This design was run with a modified .lib file in place of the original IHP SG13G2 PDK's. Gate delays, capacitances and power were changed (see the excerpt below), so these are not the results of the original IHP SG13G2. The PDK's .lef, .gds and wire RC files are unchanged.

==> config.mk <==
export PLATFORM = ihp-sg13g2
export DESIGN_NAME = mult_acc_stage_flat
export DESIGN_NICKNAME = d
export VERILOG_FILES = /design/src/rtl/mult_acc_stage_if.sv /design/src/rtl/mult_acc_stage.sv /design/src/flat_wrapper.sv
export SDC_FILE = /design/constraint.sdc
export NUM_CORES = 1
export LEC_CHECK = 0
export BUFFER_PORTS_ARGS = -buffer_cell sg13g2_buf_4
export CAP_MARGIN = 25
export CORE_MARGIN = 25
export CORE_UTILIZATION = 55
export CTS_CLUSTER_DIAMETER = 60
export DETAILED_ROUTE_END_ITERATION = 8
export LIB_FILES = /design/modified/sg13g2_stdcell_typ_1p20V_25C.lib
export PLACE_DENSITY_LB_ADDON = 0.2
export SETUP_SLACK_MARGIN = 0.4
export SKIP_CTS_REPAIR_TIMING = 1
export SYNTH_ARGS = -nofsm -noshare
export SYNTH_HDL_FRONTEND = slang
export SYNTH_SLANG_ARGS = --single-unit
==> constraint.sdc <==
create_clock -name clk -period 6.6 [get_ports clk]
set_input_delay 1.32 -clock clk [delete_from_list [all_inputs] [get_ports clk]]
set_output_delay 1.32 -clock clk [all_outputs]
set_load 0.03 [all_outputs]
==> src/rtl/mult_acc_stage_if.sv <==
// Handshake bundle between the multiplier output, the accumulate stage and its consumer.
interface mult_acc_stage_if #(
  parameter int WIDTH1 = 8,
  parameter int WIDTH2 = 8,
  parameter int ACC_W  = 24,
  parameter int CNT_W  = 5
);
  logic                     in_valid;
  logic                     in_ready;
  logic                     in_last;
  logic [WIDTH1+WIDTH2-1:0] prod;
  logic                     clear;
  logic                     out_valid;
  logic                     out_ready;
  logic [ACC_W-1:0]         out_data;
  logic                     out_ovf;
  logic [CNT_W-1:0]         out_cnt;

  // master drives products and accepts results; slave is the accumulate stage
  modport master (
    output in_valid, in_last, prod, clear, out_ready,
    input  in_ready, out_valid, out_data, out_ovf, out_cnt
  );

  modport slave (
    input  in_valid, in_last, prod, clear, out_ready,
    output in_ready, out_valid, out_data, out_ovf, out_cnt
  );
endinterface

==> src/rtl/mult_acc_stage.sv <==
// Frame accumulator behind the signed multiplier: sums products per frame and
// presents the total, term count and sticky overflow over valid/ready.
module mult_acc_stage #(
  parameter int WIDTH1 = 8,
  parameter int WIDTH2 = 8,
  parameter int ACC_W  = 24,
  parameter int LEN    = 16,
  parameter int CNT_W  = 5
) (
  input  logic             clk,
  input  logic             rst_n,
  mult_acc_stage_if.slave  bus
);
  localparam int PW = WIDTH1 + WIDTH2;

  typedef enum logic {ACC, HOLD} state_t;

  state_t           state;
  logic [ACC_W-1:0] acc;
  logic [CNT_W-1:0] cnt;
  logic             ovf;

  logic [ACC_W-1:0] out_data_q;
  logic [CNT_W-1:0] out_cnt_q;
  logic             out_ovf_q;
  logic             out_valid_q;

  logic [ACC_W-1:0] prod_ext;
  logic [ACC_W-1:0] sum;
  logic             ovf_beat;
  logic             accept;
  logic             frame_end;

  always_comb begin
    prod_ext  = ACC_W'(signed'(bus.prod[PW-1:0]));
    sum       = acc + prod_ext;
    // same-sign addends whose sum flips sign
    ovf_beat  = (acc[ACC_W-1] == prod_ext[ACC_W-1]) && (sum[ACC_W-1] != acc[ACC_W-1]);
    accept    = bus.in_valid && (state == ACC) && !bus.clear;
    frame_end = accept && (bus.in_last || (cnt == CNT_W'(LEN - 1)));
  end

  always_ff @(posedge clk or negedge rst_n) begin
    if (!rst_n) begin
      state       <= ACC;
      acc         <= '0;
      cnt         <= '0;
      ovf         <= 1'b0;
      out_valid_q <= 1'b0;
      out_data_q  <= '0;
      out_ovf_q   <= 1'b0;
      out_cnt_q   <= '0;
    end else begin
      case (state)
        ACC: begin
          if (bus.clear) begin
            acc <= '0;
            cnt <= '0;
            ovf <= 1'b0;
          end else if (frame_end) begin
            out_data_q  <= sum;
            out_ovf_q   <= ovf | ovf_beat;
            out_cnt_q   <= cnt + 1'b1;
            out_valid_q <= 1'b1;
            acc         <= '0;
            cnt         <= '0;
            ovf         <= 1'b0;
            state       <= HOLD;
          end else if (accept) begin
            acc <= sum;
            cnt <= cnt + 1'b1;
            ovf <= ovf | ovf_beat;
          end
        end
        HOLD: begin
          if (bus.out_ready) begin
            out_valid_q <= 1'b0;
            state       <= ACC;
          end
        end
        default: state <= ACC;
      endcase
    end
  end

  assign bus.in_ready  = (state == ACC);
  assign bus.out_valid = out_valid_q;
  assign bus.out_data  = out_data_q;
  assign bus.out_ovf   = out_ovf_q;
  assign bus.out_cnt   = out_cnt_q;
endmodule

==> src/flat_wrapper.sv <==
// flat-port wrapper written by rule: the top's interface ports become plain ports
module mult_acc_stage_flat 
#(
  parameter int WIDTH1 = 8,
  parameter int WIDTH2 = 8,
  parameter int ACC_W  = 24,
  parameter int LEN    = 16,
  parameter int CNT_W  = 5
)
  (clk, rst_n, bus_in_valid, bus_in_last, bus_prod, bus_clear, bus_out_ready, bus_in_ready, bus_out_valid, bus_out_data, bus_out_ovf, bus_out_cnt);
  mult_acc_stage_if #(.WIDTH1(WIDTH1), .WIDTH2(WIDTH2), .ACC_W(ACC_W), .CNT_W(CNT_W)) bus_i ();
  input  logic clk;
  input  logic rst_n;
  input wire logic [$bits(bus_i.in_valid)-1:0] bus_in_valid;
  input wire logic [$bits(bus_i.in_last)-1:0] bus_in_last;
  input wire logic [$bits(bus_i.prod)-1:0] bus_prod;
  input wire logic [$bits(bus_i.clear)-1:0] bus_clear;
  input wire logic [$bits(bus_i.out_ready)-1:0] bus_out_ready;
  output wire logic [$bits(bus_i.in_ready)-1:0] bus_in_ready;
  output wire logic [$bits(bus_i.out_valid)-1:0] bus_out_valid;
  output wire logic [$bits(bus_i.out_data)-1:0] bus_out_data;
  output wire logic [$bits(bus_i.out_ovf)-1:0] bus_out_ovf;
  output wire logic [$bits(bus_i.out_cnt)-1:0] bus_out_cnt;
  assign bus_i.in_valid = bus_in_valid;
  assign bus_i.in_last = bus_in_last;
  assign bus_i.prod = bus_prod;
  assign bus_i.clear = bus_clear;
  assign bus_i.out_ready = bus_out_ready;
  assign bus_in_ready = bus_i.in_ready;
  assign bus_out_valid = bus_i.out_valid;
  assign bus_out_data = bus_i.out_data;
  assign bus_out_ovf = bus_i.out_ovf;
  assign bus_out_cnt = bus_i.out_cnt;
  mult_acc_stage #(.WIDTH1(WIDTH1), .WIDTH2(WIDTH2), .ACC_W(ACC_W), .LEN(LEN), .CNT_W(CNT_W)) u_core (.clk(clk), .rst_n(rst_n), .bus(bus_i));
endmodule
==> ihp-sg13g2_excerpts/config.mk <==
# Some lines of ihp-sg13g2/config.mk
# A value set with ?= is a default, which the design's own settings replace.
export DONT_USE_CELLS += \
sg13g2_lgcp_1 \
sg13g2_sighold \
sg13g2_slgcp_1 \
sg13g2_dfrbp_2
export CORE_MARGIN ?= 17.5
export PLACE_DENSITY ?= 0.65
export MIN_ROUTING_LAYER    ?= Metal2
export MAX_ROUTING_LAYER    ?= Metal5
==> ihp-sg13g2_excerpts/tech.lef <==
# Some lines of ihp-sg13g2/lef/sg13g2_tech.lef
LAYER Metal2
  TYPE ROUTING ;
  DIRECTION VERTICAL ;
  PITCH 0.48 ;
  WIDTH 0.20 ;
END Metal2
LAYER Metal3
  TYPE ROUTING ;
  DIRECTION HORIZONTAL ;
  PITCH 0.42 ;
  WIDTH 0.20 ;
END Metal3
LAYER Metal4
  TYPE ROUTING ;
  DIRECTION VERTICAL ;
  PITCH 0.48 ;
  WIDTH 0.20 ;
END Metal4
LAYER Metal5
  TYPE ROUTING ;
  DIRECTION HORIZONTAL ;
  PITCH 0.42 ;
  WIDTH 0.20 ;
END Metal5
# Some lines of ihp-sg13g2/lef/sg13g2_stdcell.lef
SITE CoreSite
  CLASS CORE ;
  SIZE 0.48 BY 3.78 ;
END CoreSite
==> ihp-sg13g2_excerpts/setRC.tcl <==
# Some lines of ihp-sg13g2/setRC.tcl
# Resistance in kohm and capacitance in pF, per um of wire. Final timing uses extracted values instead.
set_layer_rc -layer Metal2 -resistance 2.53519E-03 -capacitance 1.69121E-04
set_layer_rc -layer Metal3 -resistance 1.54329E-03 -capacitance 1.82832E-04
set_layer_rc -layer Metal4 -resistance 6.31424E-04 -capacitance 1.66454E-04
set_layer_rc -layer Metal5 -resistance 6.84051E-04 -capacitance 8.57431E-05
set_wire_rc -signal -resistance 2.07259E-03 -capacitance 1.73072E-04
set_wire_rc -clock -resistance 2.48603E-03 -capacitance 1.44812E-04
==> ihp-sg13g2_excerpts/modified/cells.lib <==
/* modified .lib: these are not the original PDK's values */
/* An excerpt, not the whole library; the values are the modified ones that the flow read. It holds,
   for a selection of cell families, the type with the most total area after synthesis (run 1). Some
   cells of the worst setup path after synthesis (run 1) are included. Some of that path's arcs have
   their delay table, with only the index points near the path's slews and loads. Where several
   tables fit an arc's edges, the slowest sets its delay; tables that set no delay on this path are
   left out. Further tables are examples, with their first few index points only. Other cells,
   attributes and tables are omitted. */
/* /design/modified/sg13g2_stdcell_typ_1p20V_25C.lib (modified) */
library (sg13g2_stdcell_typ_1p20V_25C) {
  delay_model : table_lookup;
  capacitive_load_unit (1,pf);
  leakage_power_unit : "1pW";
  time_unit : "1ns";
  voltage_unit : "1V";
  input_threshold_pct_fall : 50;
  input_threshold_pct_rise : 50;
  nom_voltage : 1.2;
  output_threshold_pct_fall : 50;
  output_threshold_pct_rise : 50;
  slew_lower_threshold_pct_fall : 20;
  slew_lower_threshold_pct_rise : 20;
  slew_upper_threshold_pct_fall : 80;
  slew_upper_threshold_pct_rise : 80;
  power_lut_template (POWER_7x7ds1) {
    variable_1 : input_transition_time;
    variable_2 : total_output_net_capacitance;
  }
  lu_table_template (TIMING_DELAY_7x7ds1) {
    variable_1 : input_net_transition;
    variable_2 : total_output_net_capacitance;
  }
  power_lut_template (passive_POWER_7x1ds1) {
    variable_1 : input_transition_time;
  }
  cell (sg13g2_a21o_1) {
    area : 12.7008;
    cell_leakage_power : 205.785;
    pin (X) {
      direction : "output";
      function : "((A1*A2)+B1)";
    }
    pin (A1) {
      direction : "input";
      capacitance : 0.00198383;
      rise_capacitance : 0.00197829;
      fall_capacitance : 0.00198939;
    }
    pin (A2) {
      direction : "input";
      capacitance : 0.00204936;
      rise_capacitance : 0.00208151;
      fall_capacitance : 0.00201719;
    }
    pin (B1) {
      direction : "input";
      capacitance : 0.00192109;
      rise_capacitance : 0.00196805;
      fall_capacitance : 0.00187414;
    }
  }
  cell (sg13g2_a22oi_1) {
    area : 10.8486;
    pin (Y) {
      direction : "output";
      function : "!((A1*A2)+(B1*B2))";
      timing () {
        related_pin : "A1";
        timing_sense : negative_unate;
        timing_type : combinational;
        when : "(A2 * B1)";
        cell_rise (TIMING_DELAY_7x7ds1) {
          index_1 ("0.0186, 0.0966");
          index_2 ("0.001, 0.0234, 0.039");
          values ( \
            "0.0659719, 0.226371, 0.336404", \
            "0.100074, 0.267004, 0.377492" \
          );
        }
      }
    }
    pin (A1) {
      direction : "input";
      capacitance : 0.00226564;
      rise_capacitance : 0.00224882;
      fall_capacitance : 0.00228245;
    }
    pin (A2) {
      direction : "input";
      capacitance : 0.00225985;
      rise_capacitance : 0.00229735;
      fall_capacitance : 0.00222236;
    }
    pin (B1) {
      direction : "input";
      capacitance : 0.00221765;
      rise_capacitance : 0.00231779;
      fall_capacitance : 0.00211751;
    }
    pin (B2) {
      direction : "input";
      capacitance : 0.00220123;
      rise_capacitance : 0.00224752;
      fall_capacitance : 0.00215496;
    }
  }
  cell (sg13g2_and2_1) {
    area : 9.072;
    cell_leakage_power : 125.225;
    pin (X) {
      direction : "output";
      function : "(A*B)";
      timing () {
        related_pin : "A";
        timing_sense : positive_unate;
        timing_type : combinational;
        cell_rise (TIMING_DELAY_7x7ds1) {
          index_1 ("0.0186, 0.0966");
          index_2 ("0.001, 0.0234, 0.039");
          values ( \
            "0.131932, 0.268813, 0.355782", \
            "0.19599, 0.334808, 0.421625" \
          );
        }
      }
    }
    pin (A) {
      direction : "input";
      capacitance : 0.00193235;
      rise_capacitance : 0.00193372;
      fall_capacitance : 0.00193096;
    }
    pin (B) {
      direction : "input";
      capacitance : 0.00192745;
      rise_capacitance : 0.00196802;
      fall_capacitance : 0.00188688;
    }
  }
  cell (sg13g2_buf_1) {
    area : 7.2576;
    cell_leakage_power : 118.039;
    pin (X) {
      direction : "output";
      function : "A";
    }
    pin (A) {
      direction : "input";
      capacitance : 0.00162964;
      rise_capacitance : 0.00165077;
      fall_capacitance : 0.00160852;
    }
  }
  cell (sg13g2_buf_4) {
    area : 14.5152;
    pin (X) {
      direction : "output";
      function : "A";
      timing () {
        related_pin : "A";
        timing_sense : positive_unate;
        timing_type : combinational;
        cell_fall (TIMING_DELAY_7x7ds1) {
          index_1 ("0.0186, 0.0966, 0.174");
          index_2 ("0.001, 0.0936");
          values ( \
            "0.0961647, 0.195035", \
            "0.153761, 0.254185", \
            "0.191769, 0.295404" \
          );
        }
      }
    }
    pin (A) {
      direction : "input";
      capacitance : 0.00266555;
      rise_capacitance : 0.00277862;
      fall_capacitance : 0.00255248;
    }
  }
  cell (sg13g2_dfrbpq_1) {
    area : 48.9888;
    cell_leakage_power : 724.933;
    pin (Q) {
      direction : "output";
      function : "IQ";
      timing () {
        related_pin : "CLK";
        timing_sense : non_unate;
        timing_type : rising_edge;
        cell_rise (TIMING_DELAY_7x7ds1) {
          index_1 ("0.0186, 0.0966, 0.174");
          index_2 ("0.001, 0.0234, 0.039");
          values ( \
            "0.286051, 0.405447, 0.484716", \
            "0.354806, 0.475255, 0.554735", \
            "0.40178, 0.522008, 0.601468" \
          );
        }
      }
    }
    pin (CLK) {
      direction : "input";
      capacitance : 0.00282507;
      rise_capacitance : 0.00302874;
      fall_capacitance : 0.00258746;
      internal_power () {
        rise_power (passive_POWER_7x1ds1) {
          index_1 ("0.0186, 0.0966");
          values ( \
            "0.0202156, 0.0195087" \
          );
        }
      }
    }
    pin (D) {
      direction : "input";
      capacitance : 0.00144801;
      rise_capacitance : 0.00143772;
      fall_capacitance : 0.00145831;
    }
    pin (RESET_B) {
      direction : "input";
      capacitance : 0.00518839;
      rise_capacitance : 0.00519852;
      fall_capacitance : 0.00517995;
    }
    ff (IQ,IQN) {
      clear : "RESET_B'";
      clocked_on : "CLK";
      next_state : "D";
    }
  }
  cell (sg13g2_inv_1) {
    area : 5.4432;
    cell_leakage_power : 49.7725;
    pin (Y) {
      direction : "output";
      function : "!(A)";
      timing () {
        related_pin : "A";
        timing_sense : negative_unate;
        timing_type : combinational;
        cell_rise (TIMING_DELAY_7x7ds1) {
          index_1 ("0.0186, 0.0966, 0.174");
          index_2 ("0.001, 0.0234, 0.039");
          values ( \
            "0.037839, 0.15621, 0.235772", \
            "0.0732935, 0.234377, 0.317109", \
            "0.0910051, 0.296295, 0.388676" \
          );
        }
      }
    }
    pin (A) {
      direction : "input";
      capacitance : 0.00220794;
      rise_capacitance : 0.00224778;
      fall_capacitance : 0.0021681;
    }
  }
  cell (sg13g2_mux2_1) {
    area : 18.144;
    cell_leakage_power : 214.315;
    pin (X) {
      direction : "output";
      function : "(!S*A0)+(S*A1)";
      timing () {
        related_pin : "S";
        timing_sense : negative_unate;
        timing_type : combinational;
        when : "(A0 * !A1)";
        cell_fall (TIMING_DELAY_7x7ds1) {
          index_1 ("0.174, 0.3294");
          index_2 ("0.001, 0.0234");
          values ( \
            "0.320822, 0.430194", \
            "0.371478, 0.481007" \
          );
        }
      }
    }
    pin (A0) {
      direction : "input";
      capacitance : 0.002002;
      rise_capacitance : 0.00203257;
      fall_capacitance : 0.00197142;
    }
    pin (A1) {
      direction : "input";
      capacitance : 0.00207692;
      rise_capacitance : 0.00210737;
      fall_capacitance : 0.00204647;
    }
    pin (S) {
      direction : "input";
      capacitance : 0.00363622;
      rise_capacitance : 0.00366954;
      fall_capacitance : 0.0036029;
    }
  }
  cell (sg13g2_nand2_1) {
    area : 7.2576;
    cell_leakage_power : 111.306;
    pin (Y) {
      direction : "output";
      function : "!(A*B)";
      timing () {
        related_pin : "A";
        timing_sense : negative_unate;
        timing_type : combinational;
        cell_rise (TIMING_DELAY_7x7ds1) {
          index_1 ("0.0186, 0.0966");
          index_2 ("0.001, 0.0234");
          values ( \
            "0.0286247, 0.109444", \
            "0.0550691, 0.163186" \
          );
        }
      }
      internal_power () {
        related_pin : "B";
        rise_power (POWER_7x7ds1) {
          index_1 ("0.0186, 0.0966, 0.174");
          index_2 ("0.001, 0.0234");
          values ( \
            "0.00209078, 0.00224892", \
            "0.00192727, 0.00210301", \
            "0.00205197, 0.00203692" \
          );
        }
      }
    }
    pin (A) {
      direction : "input";
      capacitance : 0.00207787;
      rise_capacitance : 0.0021079;
      fall_capacitance : 0.00204784;
    }
    pin (B) {
      direction : "input";
      capacitance : 0.00214425;
      rise_capacitance : 0.00222914;
      fall_capacitance : 0.00205934;
    }
  }
  cell (sg13g2_nor2_1) {
    area : 7.2576;
    cell_leakage_power : 81.265;
    pin (Y) {
      direction : "output";
      function : "!(A+B)";
      timing () {
        related_pin : "A";
        timing_sense : negative_unate;
        timing_type : combinational;
        cell_rise (TIMING_DELAY_7x7ds1) {
          index_1 ("0.0186, 0.0966");
          index_2 ("0.001, 0.0234");
          values ( \
            "0.0583076, 0.240355", \
            "0.0911987, 0.283616" \
          );
        }
      }
    }
    pin (A) {
      direction : "input";
      capacitance : 0.0022197;
      rise_capacitance : 0.00219889;
      fall_capacitance : 0.0022405;
    }
    pin (B) {
      direction : "input";
      capacitance : 0.00213091;
      rise_capacitance : 0.00218472;
      fall_capacitance : 0.0020771;
    }
  }
  cell (sg13g2_o21ai_1) {
    area : 9.072;
    cell_leakage_power : 173.497;
    pin (Y) {
      direction : "output";
      function : "!((A1+A2)*B1)";
      timing () {
        related_pin : "A2";
        timing_sense : negative_unate;
        timing_type : combinational;
        cell_fall (TIMING_DELAY_7x7ds1) {
          index_1 ("0.0966, 0.174");
          index_2 ("0.001, 0.0234, 0.039");
          values ( \
            "0.102608, 0.276735, 0.383361", \
            "0.123445, 0.324149, 0.43583" \
          );
        }
      }
      internal_power () {
        related_pin : "B1";
        rise_power (POWER_7x7ds1) {
          index_1 ("0.0186, 0.0966");
          index_2 ("0.001, 0.0234, 0.039");
          values ( \
            "0.00236481, 0.00308194, 0.00307129", \
            "0.00215065, 0.00275236, 0.00280677" \
          );
        }
      }
    }
    pin (A1) {
      direction : "input";
      capacitance : 0.00266352;
      rise_capacitance : 0.0027367;
      fall_capacitance : 0.00259035;
    }
    pin (A2) {
      direction : "input";
      capacitance : 0.00263907;
      rise_capacitance : 0.00278676;
      fall_capacitance : 0.00249139;
    }
    pin (B1) {
      direction : "input";
      capacitance : 0.00253561;
      rise_capacitance : 0.0026067;
      fall_capacitance : 0.00246452;
    }
  }
  cell (sg13g2_or3_1) {
    area : 12.7008;
    cell_leakage_power : 90.223;
    pin (X) {
      direction : "output";
      function : "(A+B+C)";
      timing () {
        related_pin : "A";
        timing_sense : positive_unate;
        timing_type : combinational;
        cell_rise (TIMING_DELAY_7x7ds1) {
          index_1 ("0.0186, 0.0966, 0.174");
          index_2 ("0.001, 0.0234, 0.039");
          values ( \
            "0.0677842, 0.138807, 0.184702", \
            "0.110714, 0.182151, 0.228004", \
            "0.139901, 0.212484, 0.258298" \
          );
        }
      }
    }
    pin (A) {
      direction : "input";
      capacitance : 0.00210133;
      rise_capacitance : 0.0021099;
      fall_capacitance : 0.00209276;
    }
    pin (B) {
      direction : "input";
      capacitance : 0.00204738;
      rise_capacitance : 0.00207715;
      fall_capacitance : 0.00201761;
    }
    pin (C) {
      direction : "input";
      capacitance : 0.00194649;
      rise_capacitance : 0.00202451;
      fall_capacitance : 0.00186849;
    }
  }
  cell (sg13g2_xnor2_1) {
    area : 14.5152;
    cell_leakage_power : 153.866;
    pin (Y) {
      direction : "output";
      function : "!(A^B)";
      timing () {
        related_pin : "A";
        timing_sense : non_unate;
        timing_type : combinational;
        cell_rise (TIMING_DELAY_7x7ds1) {
          index_1 ("0.0186, 0.0966");
          index_2 ("0.001, 0.0234, 0.039");
          values ( \
            "0.097913, 0.335547, 0.497425", \
            "0.147488, 0.393449, 0.555982" \
          );
        }
      }
    }
    pin (A) {
      direction : "input";
      capacitance : 0.00387904;
      rise_capacitance : 0.00390194;
      fall_capacitance : 0.00385613;
    }
    pin (B) {
      direction : "input";
      capacitance : 0.00351093;
      rise_capacitance : 0.00352563;
      fall_capacitance : 0.00349624;
    }
  }
}
# results with the modified .lib
# ---- The excerpt's cells in the synthesized netlist (run 1)
# cell n total_area_um2
set synth_cells_by_type {}
lappend synth_cells_by_type {dfrbpq_1 62 3037.3}
lappend synth_cells_by_type {o21ai_1 73 662.3}
lappend synth_cells_by_type {nand2_1 70 508.0}
lappend synth_cells_by_type {buf_1 48 348.4}
lappend synth_cells_by_type {xnor2_1 23 333.8}
lappend synth_cells_by_type {a21o_1 24 304.8}
lappend synth_cells_by_type {nor2_1 41 297.6}
lappend synth_cells_by_type {mux2_1 8 145.2}
lappend synth_cells_by_type {inv_1 23 125.2}
lappend synth_cells_by_type {or3_1 6 76.2}
lappend synth_cells_by_type {and2_1 8 72.6}
lappend synth_cells_by_type {a22oi_1 4 43.4}
lappend synth_cells_by_type {buf_4 2 29.0}
lappend synth_cells_by_type {{other types (18)} 164 1812.6}
lappend synth_cells_by_type {total 556 7796.3}

# ---- Cell delays on the worst setup path before layout (run 1)
# No wires, ideal clock.
dict set report synth_path_start {
  path_type {input -> register}
  input_arrival_ns 1.3200
}
# cell arc edges input_transition_ns fanout load_pF cell_delay_ns t_out_ns
set synth_arcs {}
lappend synth_arcs {buf_8 {A to X} {fall to fall} 0.0000 5 0.0128 0.0898 1.4098}
lappend synth_arcs {a22oi_1 {A1 to Y} {fall to rise} 0.0306 4 0.0114 0.1458 1.5556}
lappend synth_arcs {o21ai_1 {A2 to Y} {rise to fall} 0.1609 1 0.0022 0.1303 1.6859}
lappend synth_arcs {a221oi_1 {A1 to Y} {fall to rise} 0.0816 1 0.0063 0.2163 1.9022}
lappend synth_arcs {buf_8 {A to X} {rise to rise} 0.1816 6 0.0146 0.1934 2.0956}
lappend synth_arcs {a21o_2 {A2 to X} {rise to rise} 0.0445 1 0.0063 0.1346 2.2302}
lappend synth_arcs {buf_8 {A to X} {rise to rise} 0.0409 6 0.0172 0.1125 2.3427}
lappend synth_arcs {o21ai_1 {A1 to Y} {rise to fall} 0.0357 2 0.0044 0.1101 2.4527}
lappend synth_arcs {buf_4 {A to X} {fall to fall} 0.0782 10 0.0216 0.1624 2.6152}
lappend synth_arcs {a221oi_1 {B2 to Y} {fall to rise} 0.0511 3 0.0076 0.2173 2.8325}
lappend synth_arcs {mux2_1 {S to X} {rise to fall} 0.2000 1 0.0019 0.3336 3.1660}
lappend synth_arcs {a21o_1 {B1 to X} {fall to fall} 0.0542 1 0.0015 0.1296 3.2957}
dict set report synth_capture {
  arrival_ns 3.2957
  required_time_ns 6.3773
  setup_slack_ns 3.0816
}

# results with the modified .lib
==> results of run 1 <==
worst max-delay path: stages:
cell and delay [ps]:
buf_4 90, nor2_1 200, o21ai_1 180, a221oi_1 430, a21o_2 310, o21ai_1 340, buf_1 260, a221oi_1 270
xor2_1 210, o21ai_1 180
placed cells by master (no fill, tap or decap), drive strengths merged, types with 7 or more instances in the layout:
master,instances
xor2,15
inv,23
nand3b,8
nand4,9
o21ai,73
and2,8
mux2,8
nor3,22
buf,116
a21oi,31
nand2b,9
nor2,42
nor4,9
nand2,70
a221oi,15
nand3,16
xnor2,23
a21o,25
or2,7
dfrbpq,62
power by group:
part | internal, mW | total, mW | switching, mW
clock network | 0.201 | 0.303 | 0.101
registers | 1.10 | 1.12 | 0.0260
logic | 0.145 | 0.300 | 0.155
total | 1.44 | 1.72 | 0.282
kinds of logic after synthesis:
kind of cell,synth area share
AND/OR/NAND/NOR,0.238
AO/OA/AOI/OAI,0.195
buffers and inverters,0.0877
flip-flops,0.390
XOR/XNOR,0.0707
multiplexers,0.0186
cell type report:
cell class                 instances  area (µm²)  share of cell area
clock buffer                      19         421              0.0481
inverter                          23         125              0.0143
multi-input combinational        409        4080               0.466
sequential                        62        3040               0.347
timing repair buffer              97        1090               0.124
state kept, by name (all words and copies together), names as in the netlist:
register and count:
u_core.bus.out_cnt 5, u_core.bus.out_data 24, u_core.bus.out_valid 1, u_core.cnt 5, u_core.acc 24, u_core.state 1, u_core.ovf 1, u_core.bus.out_ovf 1
per-stage QoR:
stage	power (mW)	std cells	utilization
final	1.72	610	0.630
after global routing	1.78	610	0.630
after CTS	1.73	610	0.630
after detailed placement	1.44	591	0.599
after global placement	1.43	591	0.599
after floorplan	1.33	556	-
worst min-delay path by stage:
stage | depth (start not counted) | slack, ps | endpoint | startpoint
after floorplan | 1 | 480 | u_core.cnt[4] | u_core.cnt[4]
after global placement | 2 | 480 | u_core.bus.out_data[2] | u_core.bus.out_data[2]
after detailed placement | 2 | 500 | u_core.bus.out_data[21] | u_core.bus.out_data[21]
after CTS | 2 | 520 | u_core.bus.out_data[21] | u_core.bus.out_data[21]
after global routing | 2 | 550 | u_core.bus.out_data[19] | u_core.bus.out_data[19]
final | 2 | 520 | u_core.bus.out_data[18] | u_core.bus.out_data[18]
layer usage:
layer   GRT usage  routed length [µm]  vias to the layer above
Metal5          0                   0                        -
Metal4          0                 326                        0
Metal2      0.186                7900                     1765
Metal1          -                   -                     2048
Metal3      0.109                6490                       67
==> qor.txt, run 1 <==
status - complete, but fails checks
failing checks - max-fanout violations
setup total negative slack - 0 ps
max_cap viols - 0
# setup viols final - 0
Mean Syn Cell Area - 14.0 µm²
1st-iter DRT viols - 260
startpoint types - input pin
worst hold slack - 518 ps
# fillers - 730
Detailed Place HPWL - 11.4 mm
Die Y - 169 µm
Worst VDD drop - 3840 µV
ys flop type - dfrbpq_1
core area - 13900 µm²
Net count, final - 632
CTS tree - built
Antenna Violating Nets Remaining - 0
r2r setup slk - 3530 ps
Worst slew margin - 0.694
main area contributors after synthesis - dfrbpq_1 (39%), o21ai_1 (8.5%), nand2_1 (6.5%), buf_1 (4.5%), xnor2_1 (4.3%)
port bufs - 53
area of placed instances - 8330 µm²
later-pin clock latency in the skew report - 490 ps
minimum clock period - 3560 ps
yosys warns - 1
Mapped Cells - 556
initial antenna violation count - 0
WP data required - 6830 ps
Reg-to-Reg Start - u_core.acc[0]
CTS Buffer Depth - 2
WP data arrival - 3790 ps
RR Endpoint - u_core.bus.out_data[18]
max-fanout violation count - 1
syn nets - 578
RSZ-0062 raised after global routing - false
total gr overflow - 0
post-synthesis cell area - 7800 µm²
pwr dens - 197 nW/µm²
CP Launch Point - bus_prod[1]
Hold Path Class - register to register
Num CTS Buffers - 17
first-pass GRT wire length - 23.8 mm
top-count cell post-synth - o21ai_1
Worst-path clk slew - 50 ps
element type at the critical path end - register
clock skew - 6.05 ps
vias in the first global route - 3865
layout cell share with drive strength beyond 1 - 0.123
Seq/Total Area, Yosys - 0.390
Setup CP Type - input pin to register
tap cells - 0
GP Congestion - 0.485
via/cell ratio - 6.36
effective utilization at floorplan - 0.561
Design Area, Final - 8750 µm²
via count - 3880
number of diodes - 0
wire per inst - 24.1 µm
Netlist cell types - 31
post-place setup slack - 2590 ps
number of synthesized register bits - 62
Yosys top cell by area - dfrbpq_1
Layout area overhead - 12.2%
static leakage - 324 nW
TritonRoute pass-1 iters - 4
largest net degree at the start of global routing - 17
routed wire length - 14.7 mm
final-report hold violation count - 0
pin slew with the least headroom to its limit - 768 ps
clk root buf - buf_4
Tot GR Track Use - 0.0715
Die W - 169 µm
Setup crit end - u_core.bus.out_data[18]
Synth top area share - 0.390
# rows - 31
max-slew violations - 0
FMAX - 0.281 GHz
crit-path max FO - 7
I/O pin count - 54
die area - 28600 µm²
worst r2r path cells - 9
Final period util - 0.539
fin worst setup slack - 3040 ps
# H-tree levels - 4
Synth top cells by count - o21ai_1 (73), nand2_1 (70), dfrbpq_1 (62), buf_1 (48), nor2_1 (41)
DRC - 0
total clock sinks - 62
Note: power is estimated with default switching activity, not from simulation.
==> run 2: changes to the inputs <==
CORE_UTILIZATION = 54   (was 55)
clock period = 3.2 ns   (was 6.6 ns; I/O delays follow)
# results with the modified .lib
==> run 2 against run 1 <==
The flow still finishes with violations (max-fanout violations). Cell area increased by 3.5%. Sequential share of layout area decreased by 1.1 points. Utilization increased by 1.7 points. Non-clock buffer count increased by 33. Critical endpoint is now u_core.bus.out_ovf.
==> qor.txt, run 2 (same netlist as run 1, synthesis figures left out) <==
status - complete, but fails checks
failing checks - max-fanout violations
post-place setup slack - 85.1 ps
crit-path cells - o21ai_1 -> a221oi_1 -> o21ai_1 -> a21o_2 -> o21ai_1 -> buf_2 -> nand3_1 -> mux2_1 -> buf_1 -> a22oi_1
static leakage - 320 nW
Final period util - 0.848
initial antenna violation count - 0
Worst slew margin - 0.797
CTS Buffer Depth - 2
Hold Path Class - input pin to register
commonest non-fill, non-tap cell in the layout - o21ai_1
largest net degree at the start of global routing - 17
via count - 4158
fin worst setup slack - 486 ps
RR Endpoint - u_core.bus.out_ovf
routed wire length - 15.8 mm
CTS tree - built
Top cell by count, worst path - o21ai_1
clk root buf - buf_4
minimum clock period - 2710 ps
max_cap viols - 0
Top Family by Delay on Critical Path - compound AO/OA/AOI/OAI gates
most frequent cells in the layout - o21ai_1 (73), buf_1 (70), nand2_1 (69)
post-route non-filler standard cell count - 643
CP Buf/Inv Count - 2
total clock sinks - 62
I/O pin count - 54
crit-path max FO - 6
r2r setup slk - 490 ps
area of placed instances - 8360 µm²
number of diodes - 0
first-pass GRT wire length - 24.7 mm
pin slew with the least headroom to its limit - 509 ps
Power Total - 3.59 mW
GP Congestion - 0.486
RSZ-0062 raised after global routing - true
total gr overflow - 0
hold endpoint - u_core.bus.out_valid
Worst-path clk slew - 50 ps
wire per inst - 24.5 µm
startpoint types - register
WP data arrival - 2970 ps
Net count, final - 665
setup total negative slack - 0 ps
1st-iter DRT viols - 381
Layout area overhead - 16.2%
Design Area, Final - 9060 µm²
Die Y - 170 µm
# fillers - 727
core area - 14000 µm²
# rows - 31
pwr dens - 397 nW/µm²
element type at the critical path end - register
FMAX - 0.368 GHz
layout cell share with drive strength beyond 1 - 0.145
worst hold path depth - 2
max-fanout violation count - 1
TritonRoute pass-1 iters - 4
vias in the first global route - 3913
later-pin clock latency in the skew report - 490 ps
CP max stage cell - dfrbpq_2
Detailed Place HPWL - 11.8 mm
Reg-to-Reg Start - u_core.acc[4]
effective utilization at floorplan - 0.557
Slowest Stage Delay on Critical Path - 420 ps
Worst VDD drop - 7140 µV
port bufs - 53
final core occ - 0.647
Setup CP Type - register to register
worst hold slack - 398 ps
tap cells - 0
Num CTS Buffers - 17
worst r2r path cells - 10
via/cell ratio - 6.47
DRC - 0
Tot GR Track Use - 0.0734
max-slew violations - 0
DP Cell Count - 595
Die W - 170 µm
WP data required - 3450 ps
die area - 29000 µm²
# setup viols final - 0
hold_sp - bus_out_ready
# H-tree levels - 4
final-report hold violation count - 0
Antenna Violating Nets Remaining - 0
clock skew - 13.0 ps
## run 2: final cells by class
class                           count  area, µm²  share of cell area
Multi-Input combinational cell    409       4110               0.454
Sequential cell                    62       3050               0.336
Clock buffer                       19        421              0.0465
Timing Repair Buffer              130       1360               0.150
Inverter                           23        125              0.0138
## run 2: metal layers
| metal | GRT usage | wire (µm) | up-vias |
|---|---|---|---|
| Metal2 | 0.188 | 8460 | 1923 |
| Metal1 | - | - | 2118 |
| Metal3 | 0.114 | 6740 | 115 |
| Metal4 | 0 | 556 | 2 |
| Metal5 | 0 | 15 | - |
## run 2: worst max path at each step
stage	end	from	cells after the start
finish	u_core.bus.out_ovf	u_core.acc[4]	10
global route	u_core.bus.out_ovf	u_core.acc[4]	10
CTS	u_core.bus.out_data[18]	u_core.acc[2]	9
detailed placement	u_core.bus.out_data[18]	bus_prod[1]	10
global placement	u_core.bus.out_data[23]	bus_prod[1]	10
floorplan	u_core.bus.out_data[23]	bus_prod[0]	12
## run 2: report_power, final
part           internal (mW)  switching (mW)
Sequential              2.26          0.0553
Clock                  0.414           0.210
Combinational          0.319           0.333
Total                   2.99           0.598
## run 2: worst reg2reg max path, delay by kind of cell, from the launching register on
kind                   cells  stage delay, ps
multiplexers               1             310
AND/OR/NAND/NOR            1             130
flip-flops                 1             420
AO/OA/AOI/OAI              6            1210
buffers and inverters      2             420
==> run 3: changes to the inputs <==
CORE_UTILIZATION = 55   (was 54)
clock period = 2.65 ns   (was 3.2 ns; I/O delays follow)
# results with the modified .lib
==> run 3 against run 2 <==
Utilization is 3.2 points higher. Cell area up 4.1%. Largest power group unchanged. The run ends with max-fanout violations, negative setup slack unresolved. Critical endpoint is now u_core.acc[19]. Maximum frequency is 1.0% higher. Final cell count up 7.3%. Routed wire length grew 2.7%. First-iteration DRC count shrank 15%. Register-to-register slack got worse by 520 ps. Critical path depth grew 2. Combinational power rose by 27%.
==> qor.txt, run 3 (same netlist as run 1, synthesis figures left out) <==
CTS Buffer Depth - 2
WP data arrival - 2940 ps
r2r setup slk - -40 ps
crit-path max FO - 5
Final period util - 1.01
clk root buf - buf_4
tap cells - 0
commonest non-fill, non-tap cell in the layout - buf_1
Die W - 169 µm
RSZ-0062 raised after global routing - true
total gr overflow - 0
FF/Latch Area - 3050 µm²
Worst VDD drop - 5460 µV
# setup viols final - 1
pwr dens - 466 nW/µm²
post-place setup slack - -404 ps
Antenna Violating Nets Remaining - 0
I/O pin count - 54
vias in the first global route - 4225
TritonRoute pass-1 iters - 5
total clock sinks - 62
most frequent cells in the layout - buf_1 (108), o21ai_1 (73), nand2_1 (67)
routed wire length - 16.2 mm
failing checks - max-fanout violations, negative setup slack
minimum clock period - 2690 ps
RR Endpoint - u_core.acc[19]
effective utilization at floorplan - 0.561
port bufs - 53
Worst slew margin - 0.789
initial antenna violation count - 0
Net count, final - 712
DP Cell Count - 653
Reg-to-Reg Start - u_core.acc[1]
Num CTS Buffers - 17
FMAX - 0.372 GHz
fin worst setup slack - -36.6 ps
post-route non-filler standard cell count - 690
layout cell share with drive strength beyond 1 - 0.158
element type at the critical path end - register
later-pin clock latency in the skew report - 490 ps
# H-tree levels - 4
max-fanout violation count - 1
# fillers - 703
status - complete, but fails checks
via count - 4320
max_cap viols - 0
# rows - 31
largest net degree at the start of global routing - 17
via/cell ratio - 6.26
Slowest Stage Delay on Critical Path - 360 ps
Layout area overhead - 20.9%
area taken by multi-input logic gates - 4130 µm²
Top cell by count, worst path - buf_1
max-slew violations - 0
crit-path cells - a22oi_1 -> buf_1 -> nor2_2 -> a221oi_1 -> a21o_2 -> o21ai_1 -> buf_2 -> a221oi_1 -> buf_1 -> buf_1 -> or3_1 -> o21ai_1
clock skew - 9.11 ps
DRC - 0
Worst-path clk slew - 50 ps
first-pass GRT wire length - 25.6 mm
worst r2r path cells - 12
final-report hold violation count - 0
Die Y - 169 µm
CP max stage cell - dfrbpq_2
WP data required - 2900 ps
setup total negative slack - -36.6 ps
Hold Path Class - input pin to register
static leakage - 303 nW
Tot GR Track Use - 0.0765
1st-iter DRT viols - 325
core area - 13900 µm²
number of diodes - 0
wire per inst - 23.5 µm
GP Congestion - 0.512
Detailed Place HPWL - 12.6 mm
CTS tree - built
die area - 28600 µm²
Setup CP Type - register to register
hold endpoint - u_core.state
hold_sp - bus_out_ready
Power Total - 4.39 mW
pin slew with the least headroom to its limit - 529 ps
startpoint types - register
worst hold path depth - 2
## run 3: cell count changes in the layout (fill, tap and decap cells not counted), moves of 2 or more
cell | before | now
a21oi_2 | 2 | 6
buf_1 | 70 | 108
nand2_1 | 69 | 67
buf_2 | 6 | 15
nand2_2 | 1 | 3
a21oi_1 | 29 | 25
## run 3: final cells by class
type                    count  area share
clock buffers              19      0.0446
inverters                  23      0.0135
multi-input cells         409       0.438
flip-flops and latches     62       0.323
repair buffers            177       0.181
## run 3: where the power goes
part	internal, mW	total, mW	switching (mW)
Sequential	2.73	2.80	0.0688
Clock	0.500	0.763	0.263
Combinational	0.406	0.827	0.420
Total	3.64	4.39	0.752
## run 3: worst max-delay path by stage
| stage | to | slack, ps | cells after the start | from |
|---|---|---|---|---|
| global placement | u_core.ovf | -300 | 10 | bus_prod[4] |
| CTS | u_core.ovf | -120 | 9 | u_core.acc[2] |
| floorplan | u_core.bus.out_data[23] | -60 | 12 | bus_prod[0] |
| global route | u_core.acc[19] | -180 | 11 | u_core.acc[1] |
| detailed placement | u_core.ovf | -400 | 10 | bus_prod[4] |
| finish | u_core.acc[19] | -40 | 12 | u_core.acc[1] |
## run 3: metrics by stage
step                hold slack [ps]  cell area (µm²)   util
finish                          308             9430  0.679
CTS                             283             9220  0.663
detailed placement              496             8790  0.633
floorplan                       484             7830      -
global route                    272             9430  0.679
global placement                486             8790  0.633
## run 3: critical path: cells and delay by family, from the launching register on
kind,cells,cell delay (ps)
flops,1,360
simple gates,2,130
buf+inv,4,720
compound gates,6,1230
## run 3: routing by layer
metal	share of wire	vias to the layer above	GRT usage	wire length (µm)
Metal1	-	2214	-	-
Metal5	0.0012	-	0	20
Metal4	0.045	4	0.000630	725
Metal2	0.51	1944	0.192	8240
Metal3	0.45	158	0.121	7210
